File: src/rtl/kros_pkg.sv
// Shared definitions for the KROS LED sequencer: mode encodings, a ceiling-log2
// helper and the per-mode next-pattern / start-pattern functions.
package kros_pkg;

  typedef enum logic [1:0] {
    MODE_SCAN = 2'd0,
    MODE_ROT  = 2'd1,
    MODE_BAR  = 2'd2,
    MODE_CNT  = 2'd3
  } mode_e;

  function automatic int clog2(input int value);
    int result;
    result = 0;
    for (int v = value - 1; v > 0; v = v >> 1) result++;
    return result;
  endfunction

  function automatic logic [31:0] led_mask(input int n);
    return (n >= 32) ? 32'hFFFF_FFFF : ((32'd1 << n) - 32'd1);
  endfunction

  // Patterns are carried in 32 bits; the caller truncates to its LED count.
  function automatic logic [31:0] next_pattern(input mode_e mode, input logic [31:0] cur,
                                               input logic up, input int n);
    logic [31:0] m;
    m = led_mask(n);
    case (mode)
      MODE_SCAN: next_pattern = up ? ((cur << 1) & m) : (cur >> 1);
      MODE_ROT:  next_pattern = ((cur << 1) | (cur >> (n - 1))) & m;
      MODE_BAR:  next_pattern = (cur == m) ? 32'd0 : (((cur << 1) | 32'd1) & m);
      default:   next_pattern = (cur + 32'd1) & m;
    endcase
  endfunction

  function automatic logic [31:0] start_pattern(input mode_e mode);
    return (mode == MODE_CNT) ? 32'd0 : 32'd1;
  endfunction

endpackage

File: src/rtl/pb_debounce.sv
// Active-low push-button conditioner: 2-flop synchroniser, stability counter
// and a one-cycle pulse on each accepted press (filtered 1 -> 0).
module pb_debounce
  import kros_pkg::*;
#(
  parameter int DB_CYCLES = 16
) (
  input  logic clk,
  input  logic rst_n,
  input  logic pb,
  output logic press
);

  localparam int CNTW = (clog2(DB_CYCLES + 1) < 1) ? 1 : clog2(DB_CYCLES + 1);

  logic            sync_a;
  logic            sync_b;
  logic            state;
  logic [CNTW-1:0] count;

  // Any sample agreeing with the filtered state restarts the stability count.
  always_ff @(posedge clk or negedge rst_n) begin
    if (!rst_n) begin
      sync_a <= 1'b1;
      sync_b <= 1'b1;
      state  <= 1'b1;
      count  <= '0;
      press  <= 1'b0;
    end else begin
      sync_a <= pb;
      sync_b <= sync_a;
      press  <= 1'b0;
      if (sync_b == state) begin
        count <= '0;
      end else if (count == CNTW'(DB_CYCLES - 1)) begin
        count <= '0;
        state <= sync_b;
        press <= ~sync_b;
      end else begin
        count <= count + 1'b1;
      end
    end
  end

endmodule

File: src/rtl/kros_led_sequencer.sv
// LED pattern engine: debounced buttons step a rate level and a mode, a
// prescaler generates the advance tick and the LEDR register follows the mode.
module kros_led_sequencer
  import kros_pkg::*;
#(
  parameter int N_LEDS    = 10,
  parameter int SEQ_COUNT = 4,
  parameter int LEVELS    = 8,
  parameter int FREQ_INIT = 7,
  parameter int BASE_DIV  = 64,
  parameter int DB_CYCLES = 16,
  localparam int LW       = clog2(LEVELS)
) (
  input  logic              CLK_50,
  input  logic              reset,
  input  logic              pb_freq_up,
  input  logic              pb_freq_dn,
  input  logic              pb_seq_up,
  input  logic              pb_seq_dn,
  output logic [N_LEDS-1:0] LEDR,
  output logic [LW-1:0]     freq_level,
  output logic [1:0]        seq_sel,
  output logic              tick
);

  localparam int CW = clog2(BASE_DIV) + LEVELS;

  logic [3:0]        raw;
  logic [3:0]        press;
  logic              freq_inc;
  logic              freq_dec;
  logic              seq_chg;
  logic [1:0]        seq_next;
  logic [CW-1:0]     period;
  logic [CW-1:0]     count;
  logic              scan_up;
  logic [N_LEDS-1:0] pat_next;

  assign raw = {pb_seq_dn, pb_seq_up, pb_freq_dn, pb_freq_up};

  for (genvar i = 0; i < 4; i++) begin : g_db
    pb_debounce #(.DB_CYCLES(DB_CYCLES)) u_db (
      .clk  (CLK_50),
      .rst_n(reset),
      .pb   (raw[i]),
      .press(press[i])
    );
  end

  // Opposing presses in the same cycle cancel; saturated steps are not changes.
  assign freq_inc = press[0] & ~press[1] & (freq_level != LW'(LEVELS - 1));
  assign freq_dec = press[1] & ~press[0] & (freq_level != '0);

  always_comb begin
    seq_next = seq_sel;
    if (press[2] && !press[3])
      seq_next = (seq_sel == 2'(SEQ_COUNT - 1)) ? 2'd0 : seq_sel + 2'd1;
    else if (press[3] && !press[2])
      seq_next = (seq_sel == 2'd0) ? 2'(SEQ_COUNT - 1) : seq_sel - 2'd1;
  end

  assign seq_chg  = (seq_next != seq_sel);
  assign period   = CW'(BASE_DIV) << (LW'(LEVELS - 1) - freq_level);
  assign pat_next = N_LEDS'(next_pattern(mode_e'(seq_sel), 32'(LEDR), scan_up, N_LEDS));

  // A control change restarts the period and suppresses the tick for that cycle.
  always_ff @(posedge CLK_50 or negedge reset) begin
    if (!reset) begin
      freq_level <= LW'(FREQ_INIT);
      seq_sel    <= 2'd0;
      LEDR       <= N_LEDS'(1);
      tick       <= 1'b0;
      count      <= '0;
      scan_up    <= 1'b1;
    end else begin
      tick    <= 1'b0;
      seq_sel <= seq_next;
      if (freq_inc)
        freq_level <= freq_level + 1'b1;
      else if (freq_dec)
        freq_level <= freq_level - 1'b1;

      if (freq_inc || freq_dec || seq_chg) begin
        count <= '0;
        if (seq_chg) begin
          LEDR    <= N_LEDS'(start_pattern(mode_e'(seq_next)));
          scan_up <= 1'b1;
        end
      end else if (count == period - 1'b1) begin
        count <= '0;
        tick  <= 1'b1;
        LEDR  <= pat_next;
        if (seq_sel == MODE_SCAN) begin
          if (scan_up && pat_next[N_LEDS-1])
            scan_up <= 1'b0;
          else if (!scan_up && pat_next[0])
            scan_up <= 1'b1;
        end
      end else begin
        count <= count + 1'b1;
      end
    end
  end

endmodule

File: config.mk
export PLATFORM = ihp-sg13g2
export DESIGN_NAME = kros_led_sequencer
export DESIGN_NICKNAME = d
export VERILOG_FILES = /design/src/rtl/kros_pkg.sv /design/src/rtl/pb_debounce.sv /design/src/rtl/kros_led_sequencer.sv
export SDC_FILE = /design/constraint.sdc
export NUM_CORES = 1
export LEC_CHECK = 0
export BUFFER_PORTS_ARGS = -buffer_cell sg13g2_buf_4
export CELL_PAD_IN_SITES_DETAIL_PLACEMENT = 2
export CELL_PAD_IN_SITES_GLOBAL_PLACEMENT = 2
export CORE_AREA = 30 30 153 156
export DETAILED_ROUTE_END_ITERATION = 7
export DIE_AREA = 0 0 183 186
export PLACE_DENSITY = 0.81
export SLEW_MARGIN = 20
export SYNTH_ARGS = -nofsm -noshare
export SYNTH_HDL_FRONTEND = slang
export SYNTH_SLANG_ARGS = --single-unit
File: constraint.sdc
create_clock -name CLK_50 -period 1.6 [get_ports CLK_50]
set_input_delay 0.32 -clock CLK_50 [delete_from_list [all_inputs] [get_ports CLK_50]]
set_output_delay 0.32 -clock CLK_50 [all_outputs]
set_load 0.03 [all_outputs]
---- Word-level counts from Yosys, hierarchy flattened ----
Index checks and enable logic that the tools add are counted.
storage, ports and cells
  word-level logic and storage cells ...... 131
  memory bits (writable) .................. 0
  register bits after elaboration ......... 67
  latch bits .............................. 0
  bits of input ports ..................... 6
  memories ................................ 0
  ROM bits ................................ 0
operators by class
  eq/ne operators ......................... 17
  bitwise gates (word level) .............. 15
  multiply operators ...................... 0
  $lt $le $gt $ge ......................... 0
  muxes and demuxes ....................... 39
  $add $sub $neg .......................... 12
  shift operators ......................... 1
  div/mod/pow operators ................... 0
  reductions and logical operators ........ 21
operators with widths
  operator               count
  $mux 10                5
  $mux 5                 8
  $pmux 10 s3            1
  $mux 14                2
  $add 5x1->5 const B    4
  $eq 5x4->1 const B     4
  $mux 1                 17
  $add 14x1->14 const B  1
  $eq 14x14->1           1
  $shl 7x3->14 const A   1
  $sub 14x1->14 const B  1
  $add 10x1->10 const B  1
  $eq 10x10->1 const B   1
  $not 1->1              10
  $or 10x1->10           1
  $reduce_and 2->1       5
  $mux 2                 4
  $eq 2x2->1 const B     3
  $mux 3                 2
  $reduce_bool 2->1      3
  $reduce_bool 3->1      2
  $and 1x1->1            4
  $eq 1x1->1             4
  $logic_and 1x1->1      4
  13 further kinds       16

---- Depth between registers and ports, before layout ----
Gate-level depths: netlist of run 1.
  word-level depth ........................ 9
  mapped depth ............................ 8
  mapped depth without buffers ............ 6

---- Modules after synthesis ----
From an unflattened synthesis of run 1, not the netlist that was laid out.
second synthesis, totals
  cell total of the unflattened synthesis .. 343
  area total of the unflattened synthesis .. 6,061.8 µm²
modules (own cells, without submodules)
  module              cells each  sequential area each (µm²)  times used  area each (µm²)
  kros_led_sequencer  235         1,518.7                     1           3,565.2
  pb_debounce         27          440.9                       4           624.2

---- Worst setup path before layout of run 1 ----
OpenSTA, ideal clock, no wires.
  path type ............................... reg-to-reg
  start ................................... register count[0]
  end ..................................... register LEDR[4]
  buffers on the path ..................... 2
  arrival time ............................ 1.327 ns
  library setup time ...................... 0.119 ns
  cell stages (with the launch flop) ...... 9
  setup slack ............................. 0.153 ns
  required time ........................... 1.481 ns
  clock period less this slack ............ 1.447 ns
  cells stage by stage .................... dfrbpq_1 > and4_1 > and3_1 > buf_8 > and4_1 > nand4_1 > and2_1 > buf_4 > a21o_1
between the ends
  longest elaborated chain between the ends .. 3
RTL lines
  what                                RTL line                   RTL
  start, declared                     kros_led_sequencer.sv:35   logic [CW-1:0] count;
  start signal, assigned              kros_led_sequencer.sv:100  count <= count + 1'b1;
  $eq 14x14->1                        kros_led_sequencer.sv:89   end else if (count == period - 1'b1) begin
  $reduce_bool 2->1 (no source line)  n/a
  $reduce_and 2->1 (no source line)   n/a
  end signal, assigned                kros_led_sequencer.sv:86   LEDR <= N_LEDS'(start_pattern(mode_e'(seq_next)));
  end signal, assigned                kros_led_sequencer.sv:92   LEDR <= pat_next;
  end, declared                       kros_led_sequencer.sv:20   output logic [N_LEDS-1:0] LEDR,
No other way between the ends.
A chain may end at the register's enable or synchronous reset.

---- Final worst setup path of run 1 ----
  start ................................... register count[0]
  end ..................................... register LEDR[9]
The elaborated chain is that of the path after synthesis.

==> flow_metrics.env, run 1 <==
export IMPL_start_util_pct=38.8
export IMPL_grt_pass1_wl_um=17600
export IMPL_die_y_um=186
export IMPL_drv_fanout=1
export IMPL_ys_warnings_count=1
export IMPL_p_leak_nw=557
export IMPL_setup_violations=0
export IMPL_die_w_um=183
export IMPL_total_power_mw=3.91
export IMPL_drt_first_pass_iters=5
export IMPL_numCtsBuffers=17
export IMPL_slew_viol_final=0
export IMPL_synth_seq_area_share_pct=55.5
export IMPL_htree_levels=4
export IMPL_port_buffers=21
export IMPL_gr_total_overflow=0
export IMPL_r2r_end="LEDR[9]"
export IMPL_clkSinkCount=67
export IMPL_fmax_mhz=669
export IMPL_max_slew_worst_pin_slew_ps=260
export IMPL_critical_path_class="reg2reg"
export IMPL_clk_latency_ps=330
export IMPL_gp_congestion=0.484
export IMPL_n_antenna_cell=0
export IMPL_hp_start="pb_freq_dn"
export IMPL_syn_area_um2=5920
export IMPL_relSlewSlack_pct=89.6
export IMPL_finClkSkew_ps=3.38
export IMPL_cp_arrival_ps=1710
export IMPL_place_inst=363
export IMPL_required_ps=1820
export IMPL_die_area_um2=34000
export IMPL_fin_crit_ps=1490
export IMPL_crit_fanout=8
export IMPL_std_cell_rows=33
export IMPL_area_growth_pct=15.5
export IMPL_max_vdd_ir_drop_mv=8.59
export IMPL_grtUsageTotal_pct=4.49
export IMPL_min_to="g_db[1].u_db.sync_a"
export IMPL_avgSynthCellArea_um2=18.1
export IMPL_dominantRegCellSynth="dfrbpq_1"
export IMPL_cts_buffer_depth=2
export IMPL_whs_path_depth=2
export IMPL_worstSetupStartpointType="flip-flop"
export IMPL_synthCells=327
export IMPL_ys_ff_latch=67
export IMPL_grt_pass1_vias=2711
export IMPL_cp_end_kind="flip-flop"
export IMPL_path_clk_slew_ps=30
export IMPL_synth_cell_type_count=30
export IMPL_grt_max_degree=17
export IMPL_r2r_start="count[0]"
export IMPL_rsz0062_at_grt="no"
export IMPL_post_route_period_util_pct=93.4
export IMPL_power_density_nw_per_um2=571
export IMPL_drt_initial_drc_count=129
export IMPL_drc=0
export IMPL_layout_cells_non_filler=399
export IMPL_clock_tree_root_cell="buf_4"
export IMPL_max_cap_violations=0
export IMPL_status="finished with violations"
export IMPL_ios=22
export IMPL_core_area_um2=15300
export IMPL_viasPerCell=6.11
export IMPL_tap_cells=0
export IMPL_reg2reg_depth=7
export IMPL_layout_drive_gt1_share_pct=11.3
export IMPL_ant_nets=0
export IMPL_vias=2436
export IMPL_nets=394
export IMPL_antenna_found_initial=0
export IMPL_place_hpwl_um=7690
export IMPL_wl_per_cell_um=27.1
export IMPL_violations="fanout limit"
export IMPL_routed_wl_um=10800
export IMPL_fin_setup_tns_ps=0
export IMPL_r2r_setup_slack_ps=110
export IMPL_hold_viol_final=0
export IMPL_hold_class="in2reg"
export IMPL_cts_tree="done"
export IMPL_synth_nets=333
[kinds of logic after synthesis]
| logic type | after synthesis | synth area share, % |
|---|---|---|
| DFF | 67 | 55.5 |
| muxes | 5 | 1.87 |
| and+or+nand+nor | 145 | 21.6 |
| AOI/OAI and AO/OA | 40 | 7.39 |
| buffers and inverters | 28 | 3.40 |
| xor gates and xnor gates | 42 | 10.3 |
[worst max-delay path, cell delays in order, from the launching register on]
cell and delay (ps):
dfrbpq_1 230, and4_1 220, and3_1 150, and4_1 190, nand4_1 140, buf_1 190, a221oi_1 150, a21o_1 110
[what timing repair did]
action | 4_1_cts | 5_1_grt
endpoints found under the setup margin | 3 | 5
setup buffers | 1 | 5
pin swaps | 1 | 2
resized for setup | 0 | 1
hold buffers | 0 | 0
[stage by stage]
stage	util (%)	setup slack [ps]	area, um^2	hold slack, ps
2_1_floorplan	-	153	5920	184
3_3_place_gp	41.3	148	6310	185
3_5_place_dp	41.3	17.0	6310	185
4_1_cts	44.5	105	6790	86.4
5_1_grt	44.8	0.296	6830	72.7
6_report	44.8	105	6830	104
[layout by cell type, fill, tap and decap left out, types with 4 or more instances in the layout]
cell type,synthesis,final
o21ai_1,11,11
inv_1,17,30
xor2_1,20,20
buf_1,6,26
nand2b_1,5,5
buf_8,1,16
and2_1,16,16
a21o_1,8,8
nand2_1,24,24
xnor2_1,22,22
nand4_1,16,16
buf_2,3,5
a221oi_1,6,6
dfrbpq_1,67,67
a22oi_1,7,7
nor2_1,43,43
nor2b_1,9,9
buf_4,1,23
a21oi_1,8,8
nand3_1,13,13
nor4_1,5,4
mux2_1,4,4
[Yosys cell counts (all sizes together), types with 4 or more instances]
cell,instances,area share (%)
nor2,43,5.3
buf,11,1.8
inv,17,1.6
nor4,5,0.92
dfrbpq,67,55
and2,16,2.5
nand2,24,2.9
nand3,13,2.0
nand4,16,2.9
a221oi,6,1.5
xor2,20,4.9
nand2b,5,0.77
a21o,8,1.7
o21ai,11,1.7
mux2,4,1.2
a22oi,7,1.3
xnor2,22,5.4
nor2b,9,1.4
a21oi,8,1.2
[sequential cells by signal, summed over array words and instances (netlist names), 2 cells and up]
signal,cells
g_db.u_db.press,4
g_db.u_db.sync_a,4
g_db.u_db.state,4
seq_sel,2
g_db.u_db.sync_b,4
g_db.u_db.count,20
LEDR,10
freq_level,3
count,14
[report_power, final]
part	total [mW]	switching [mW]	internal, mW
combinational	0.187	0.0968	0.0903
sequential	2.45	0.0685	2.38
clock	1.27	0.490	0.777
total	3.91	0.655	3.25
[final cells by class]
cell class | count | area, um^2
fillers | 964 | 8430
flip-flops and latches | 67 | 3280
multi-input cells | 232 | 2440
repair buffers | 53 | 553
clock buffers | 17 | 392
inverters | 17 | 92.5
clock inverters | 13 | 70.8
[routing by layer]
metal / wire [um] / share of wire (%) / track usage (%) / up-vias
Metal3: 4400 / 41 / 6.56 / 28
Metal5: 0 / 0 / 0 / -
Metal1: - / - / - / 1304
Metal2: 6270 / 58 / 12.1 / 1104
Metal4: 138 / 1.3 / 0 / 0
[worst max path at each step]
stage          startpoint  endpoint  slack, ps  depth (start not counted)
3_3_place_gp      LEDR[1]   LEDR[6]        150                          6
3_5_place_dp      LEDR[1]   LEDR[6]         20                          6
5_1_grt          count[0]   LEDR[9]        0.3                          7
6_report         count[0]   LEDR[9]        110                          7
4_1_cts           LEDR[1]   LEDR[9]        110                          6
2_1_floorplan    count[0]   LEDR[4]        150                          8
Power figures use the tool's default switching activity.
==> inputs of run 2 (changes only) <==
Settings changed: CAP_MARGIN set to 15, CORE_AREA 30 30 153 156 to 30 30 150 153, DIE_AREA 0 0 183 186 to 0 0 180 183, PLACE_DENSITY 0.81 to 0.84.
==> flow_metrics.env, run 2 (same netlist as run 1, synthesis figures left out) <==
export IMPL_top_register="g_db.u_db.count"
export IMPL_grt_most_used_layer="Metal2"
export IMPL_worstSetupStartpointType="flip-flop"
export IMPL_clock_tree_root_cell="buf_4"
export IMPL_tap_cells=0
export IMPL_fin_crit_ps=1460
export IMPL_regArea_um2=3280
export IMPL_total_power_mw=3.91
export IMPL_cts_buffer_depth=2
export IMPL_layout_drive_gt1_share_pct=10.9
export IMPL_power_density_nw_per_um2=574
export IMPL_hold_class="in2reg"
export IMPL_status="finished with violations"
export IMPL_wl_per_cell_um=27.1
export IMPL_path_delay_family="simple AND/OR/NAND/NOR gates"
export IMPL_fmax_mhz=684
export IMPL_reg2reg_depth=7
export IMPL_max_slew_worst_pin_slew_ps=272
export IMPL_finish_utilization_pct=47.1
export IMPL_multi_input_area_um2=2440
export IMPL_final_area_um2=6810
export IMPL_p_leak_nw=509
export IMPL_drc=0
export IMPL_grtUsagemetal4_pct=0
export IMPL_nets=391
export IMPL_gr_total_overflow=0
export IMPL_antenna_found_initial=0
export IMPL_path_clk_slew_ps=40
export IMPL_path_depth=7
export IMPL_ant_nets=0
export IMPL_gp_congestion=0.487
export IMPL_required_ps=1810
export IMPL_htree_levels=4
export IMPL_setup_violations=0
export IMPL_fin_setup_tns_ps=0
export IMPL_cp_arrival_ps=1670
export IMPL_cp_slowest_cell="dfrbpq_1"
export IMPL_grt_max_degree=17
export IMPL_reg_largest_list="g_db.u_db.count: 20 flops, count: 14 flops, LEDR: 10 flops"
export IMPL_grt_pass1_wl_um=17200
export IMPL_whs_ps=104
export IMPL_die_w_um=180
export IMPL_fillers=892
export IMPL_final_common_cell="dfrbpq_1"
export IMPL_clkSinkCount=67
export IMPL_routed_wl_um=10700
export IMPL_max_cap_violations=0
export IMPL_place_hpwl_um=7860
export IMPL_slowest_delay_ps=240
export IMPL_drv_fanout=1
export IMPL_area_growth_pct=15.1
export IMPL_cts_tree="done"
export IMPL_die_area_um2=32900
export IMPL_hold_viol_final=0
export IMPL_path_buf_inv=1
export IMPL_relSlewSlack_pct=89.1
export IMPL_slew_viol_final=0
export IMPL_cp_cell_sequence="and4_1 -> and3_1 -> and4_1 -> nand4_1 -> buf_1 -> o21ai_1 -> o21ai_1"
export IMPL_rsz0062_at_grt="no"
export IMPL_viasPerCell=6.12
export IMPL_critical_path_class="reg2reg"
export IMPL_drt_initial_drc_count=126
export IMPL_violations="fanout limit"
export IMPL_cp_end_kind="flip-flop"
export IMPL_die_y_um=183
export IMPL_start_util_pct=40.9
export IMPL_whs_path_depth=2
export IMPL_numCtsBuffers=17
export IMPL_std_cell_rows=32
export IMPL_post_route_period_util_pct=91.4
export IMPL_use_metal2_pct=12.1
export IMPL_ios=22
export IMPL_grt_pass1_vias=2609
export IMPL_clk_latency_ps=330
export IMPL_finClkSkew_ps=4.56
export IMPL_crit_fanout=6
export IMPL_core_area_um2=14500
export IMPL_port_buffers=21
export IMPL_gr_usage_metal3_pct=6.64
export IMPL_max_vdd_ir_drop_mv=9.48
export IMPL_mostFrequentLayoutCells="dfrbpq_1 (67), nor2_1 (43), inv_1 (30)"
export IMPL_n_antenna_cell=0
export IMPL_largest_register_ffs=20
export IMPL_place_area_um2=6310
export IMPL_vias=2423
export IMPL_grtUsageTotal_pct=4.52
export IMPL_drt_first_pass_iters=4
==> run 2: area by class of cell <==
class,instances,area share [%]
repair buffers,50,7.75
multi-input cells,232,35.9
flip-flops and latches,67,48.2
clock inverters,13,1.04
inverters,17,1.36
clock buffers,17,5.76
==> run 2: final timing paths <==
path	from	endpoint	slack, ps
setup / recovery	count[0]	scan_up	140
hold / removal	pb_freq_dn	g_db[1].u_db.sync_a	100
setup reg to reg	count[0]	scan_up	140
hold reg to reg	g_db[1].u_db.sync_a	g_db[1].u_db.sync_b	190
max in group asynchronous	reset	LEDR[1]	970
min in group asynchronous	reset	g_db[1].u_db.sync_a	200
==> run 2: what timing repair did <==
item | 4_1_cts | 5_1_grt
gates resized for setup | 1 | 1
endpoints found under the setup margin | 1 | 3
hold buffers | 0 | 0
pin swaps | 0 | 1
setup buffers | 0 | 2
==> run 2: stage by stage <==
| step | std cells | worst slack, ps |
|---|---|---|
| after floorplan | 327 | 153 |
| after global placement | 364 | 49.5 |
| after detailed placement | 364 | 22.9 |
| after CTS | 394 | 109 |
| after global routing | 396 | 27.7 |
| final | 396 | 138 |
==> run 2: power breakdown <==
group | internal, mW | switching [mW]
Combinational | 0.0900 | 0.0971
Clock | 0.777 | 0.492
Sequential | 2.38 | 0.0707
Total | 3.25 | 0.660
==> run 2: routing by layer <==
| metal | part of all wire (%) | wire length, um |
|---|---|---|
| Metal2 | 58 | 6260 |
| Metal5 | 0 | 0 |
| Metal3 | 41 | 4390 |
| Metal4 | 0.62 | 66 |
==> inputs of run 3 (changes only) <==
Settings changed: CORE_AREA 30 30 150 153 to 30 30 172 175, DIE_AREA 0 0 180 183 to 0 0 202 205, PLACE_DENSITY 0.84 to 0.64, SKIP_CTS_REPAIR_TIMING set to 1.
==> flow_metrics.env, run 3 (same netlist as run 1, synthesis figures left out) <==
export IMPL_status="finished with violations"
export IMPL_violations="fanout limit"
export IMPL_whs_path_depth=2
export IMPL_max_cap_violations=0
export IMPL_r2r_end="LEDR[0]"
export IMPL_worstSetupStartpointType="flip-flop"
export IMPL_path_delay_family="simple AND/OR/NAND/NOR gates"
export IMPL_hold_viol_final=0
export IMPL_finClkSkew_ps=4.83
export IMPL_htree_levels=4
export IMPL_rsz0062_at_grt="no"
export IMPL_critical_path_class="reg2reg"
export IMPL_area_growth_pct=22.0
export IMPL_drt_initial_drc_count=58
export IMPL_start_util_pct=29.1
export IMPL_path_buf_inv=1
export IMPL_mostFrequentLayoutCells="dfrbpq_1 (67), nor2_1 (43), buf_1 (33)"
export IMPL_grt_pass1_wl_um=18000
export IMPL_required_ps=1780
export IMPL_core_area_um2=20300
export IMPL_clkSinkCount=67
export IMPL_antenna_found_initial=0
export IMPL_fin_crit_ps=1470
export IMPL_reg_largest_list="g_db.u_db.count: 20 flops, count: 14 flops, LEDR: 10 flops"
export IMPL_cp_slowest_cell="dfrbpq_1"
export IMPL_cp_arrival_ps=1650
export IMPL_drt_first_pass_iters=4
export IMPL_min_to="g_db[1].u_db.sync_a"
export IMPL_clk_latency_ps=290
export IMPL_n_antenna_cell=0
export IMPL_gr_total_overflow=0
export IMPL_clock_tree_root_cell="buf_8"
export IMPL_wl_per_cell_um=26.7
export IMPL_post_route_period_util_pct=91.8
export IMPL_gp_congestion=0.486
export IMPL_numCtsBuffers=17
export IMPL_drv_fanout=1
export IMPL_layout_drive_gt1_share_pct=10.4
export IMPL_layout_cells_non_filler=403
export IMPL_viasPerCell=6.15
export IMPL_cts_buffer_depth=2
export IMPL_final_common_cell="dfrbpq_1"
export IMPL_drc=0
export IMPL_fin_setup_tns_ps=0
export IMPL_largest_register_ffs=20
export IMPL_power_density_nw_per_um2=663
export IMPL_std_cell_rows=38
export IMPL_slew_viol_final=0
export IMPL_p_leak_nw=854
export IMPL_hp_start="pb_freq_dn"
export IMPL_die_area_um2=41400
export IMPL_top_register="g_db.u_db.count"
export IMPL_grt_max_degree=17
export IMPL_tap_cells=0
export IMPL_total_power_mw=4.78
export IMPL_ant_nets=0
export IMPL_routed_wl_um=10700
export IMPL_slowest_delay_ps=280
export IMPL_max_slew_worst_pin_slew_ps=259
export IMPL_r2r_setup_slack_ps=130
export IMPL_path_clk_slew_ps=30
export IMPL_nets=398
export IMPL_grtUsageTotal_pct=3.75
export IMPL_fmax_mhz=681
export IMPL_crit_fanout=7
export IMPL_cts_tree="done"
export IMPL_relSlewSlack_pct=89.7
export IMPL_cp_end_kind="flip-flop"
export IMPL_vias=2478
export IMPL_whs_ps=144
export IMPL_die_w_um=202
export IMPL_place_area_um2=6360
export IMPL_grt_pass1_vias=2781
export IMPL_die_y_um=205
export IMPL_cp_cell_sequence="nand3b_1 -> buf_4 -> nor3_1 -> nand4_1 -> mux4_1 -> a22oi_1 -> a21o_1"
export IMPL_hold_class="in2reg"
export IMPL_max_vdd_ir_drop_mv=11.5
export IMPL_final_area_um2=7220
export IMPL_port_buffers=21
export IMPL_ios=22
export IMPL_reg2reg_depth=7
export IMPL_r2r_start="LEDR[1]"
export IMPL_place_inst=371
export IMPL_setup_violations=0
export IMPL_place_hpwl_um=7860
-- run 3: layout make-up --
class,instances,area (um^2)
Clock buffer,17,749
Clock inverter,13,70.8
Fill cell,1360,13100
Inverter,17,92.5
Multi-Input combinational cell,232,2440
Sequential cell,67,3280
Timing Repair Buffer,57,577
-- run 3: power breakdown --
part,switching (mW),total (mW),internal (mW)
Sequential,0.0682,2.45,2.39
Clock,0.622,2.14,1.52
Combinational,0.0974,0.188,0.0904
Total,0.788,4.78,3.99
-- run 3: routing by layer --
layer	GRT usage, %	vias to the layer above	wire length, um
Metal5	0	-	0
Metal4	0	0	73
Metal3	5.96	17	4700
Metal2	9.43	1145	5970
Metal1	-	1316	-
-- run 3: per-stage QoR --
stage / util, % / setup slack, ps
after floorplan: - / 153
after global placement: 31.3 / 35.0
after detailed placement: 31.3 / 23.4
after CTS: 35.3 / 8.33
after global routing: 35.5 / 7.81
final: 35.5 / 132
-- run 3: worst max-delay path by stage --
stage / start / to / slack [ps] / depth (start not counted)
6_report: LEDR[1] / LEDR[0] / 130 / 7
5_1_grt: freq_level[2] / LEDR[4] / 8 / 8
4_1_cts: LEDR[1] / LEDR[5] / 8 / 7
3_5_place_dp: LEDR[1] / LEDR[5] / 20 / 7
3_3_place_gp: LEDR[1] / LEDR[6] / 30 / 7
2_1_floorplan: count[0] / LEDR[4] / 150 / 8
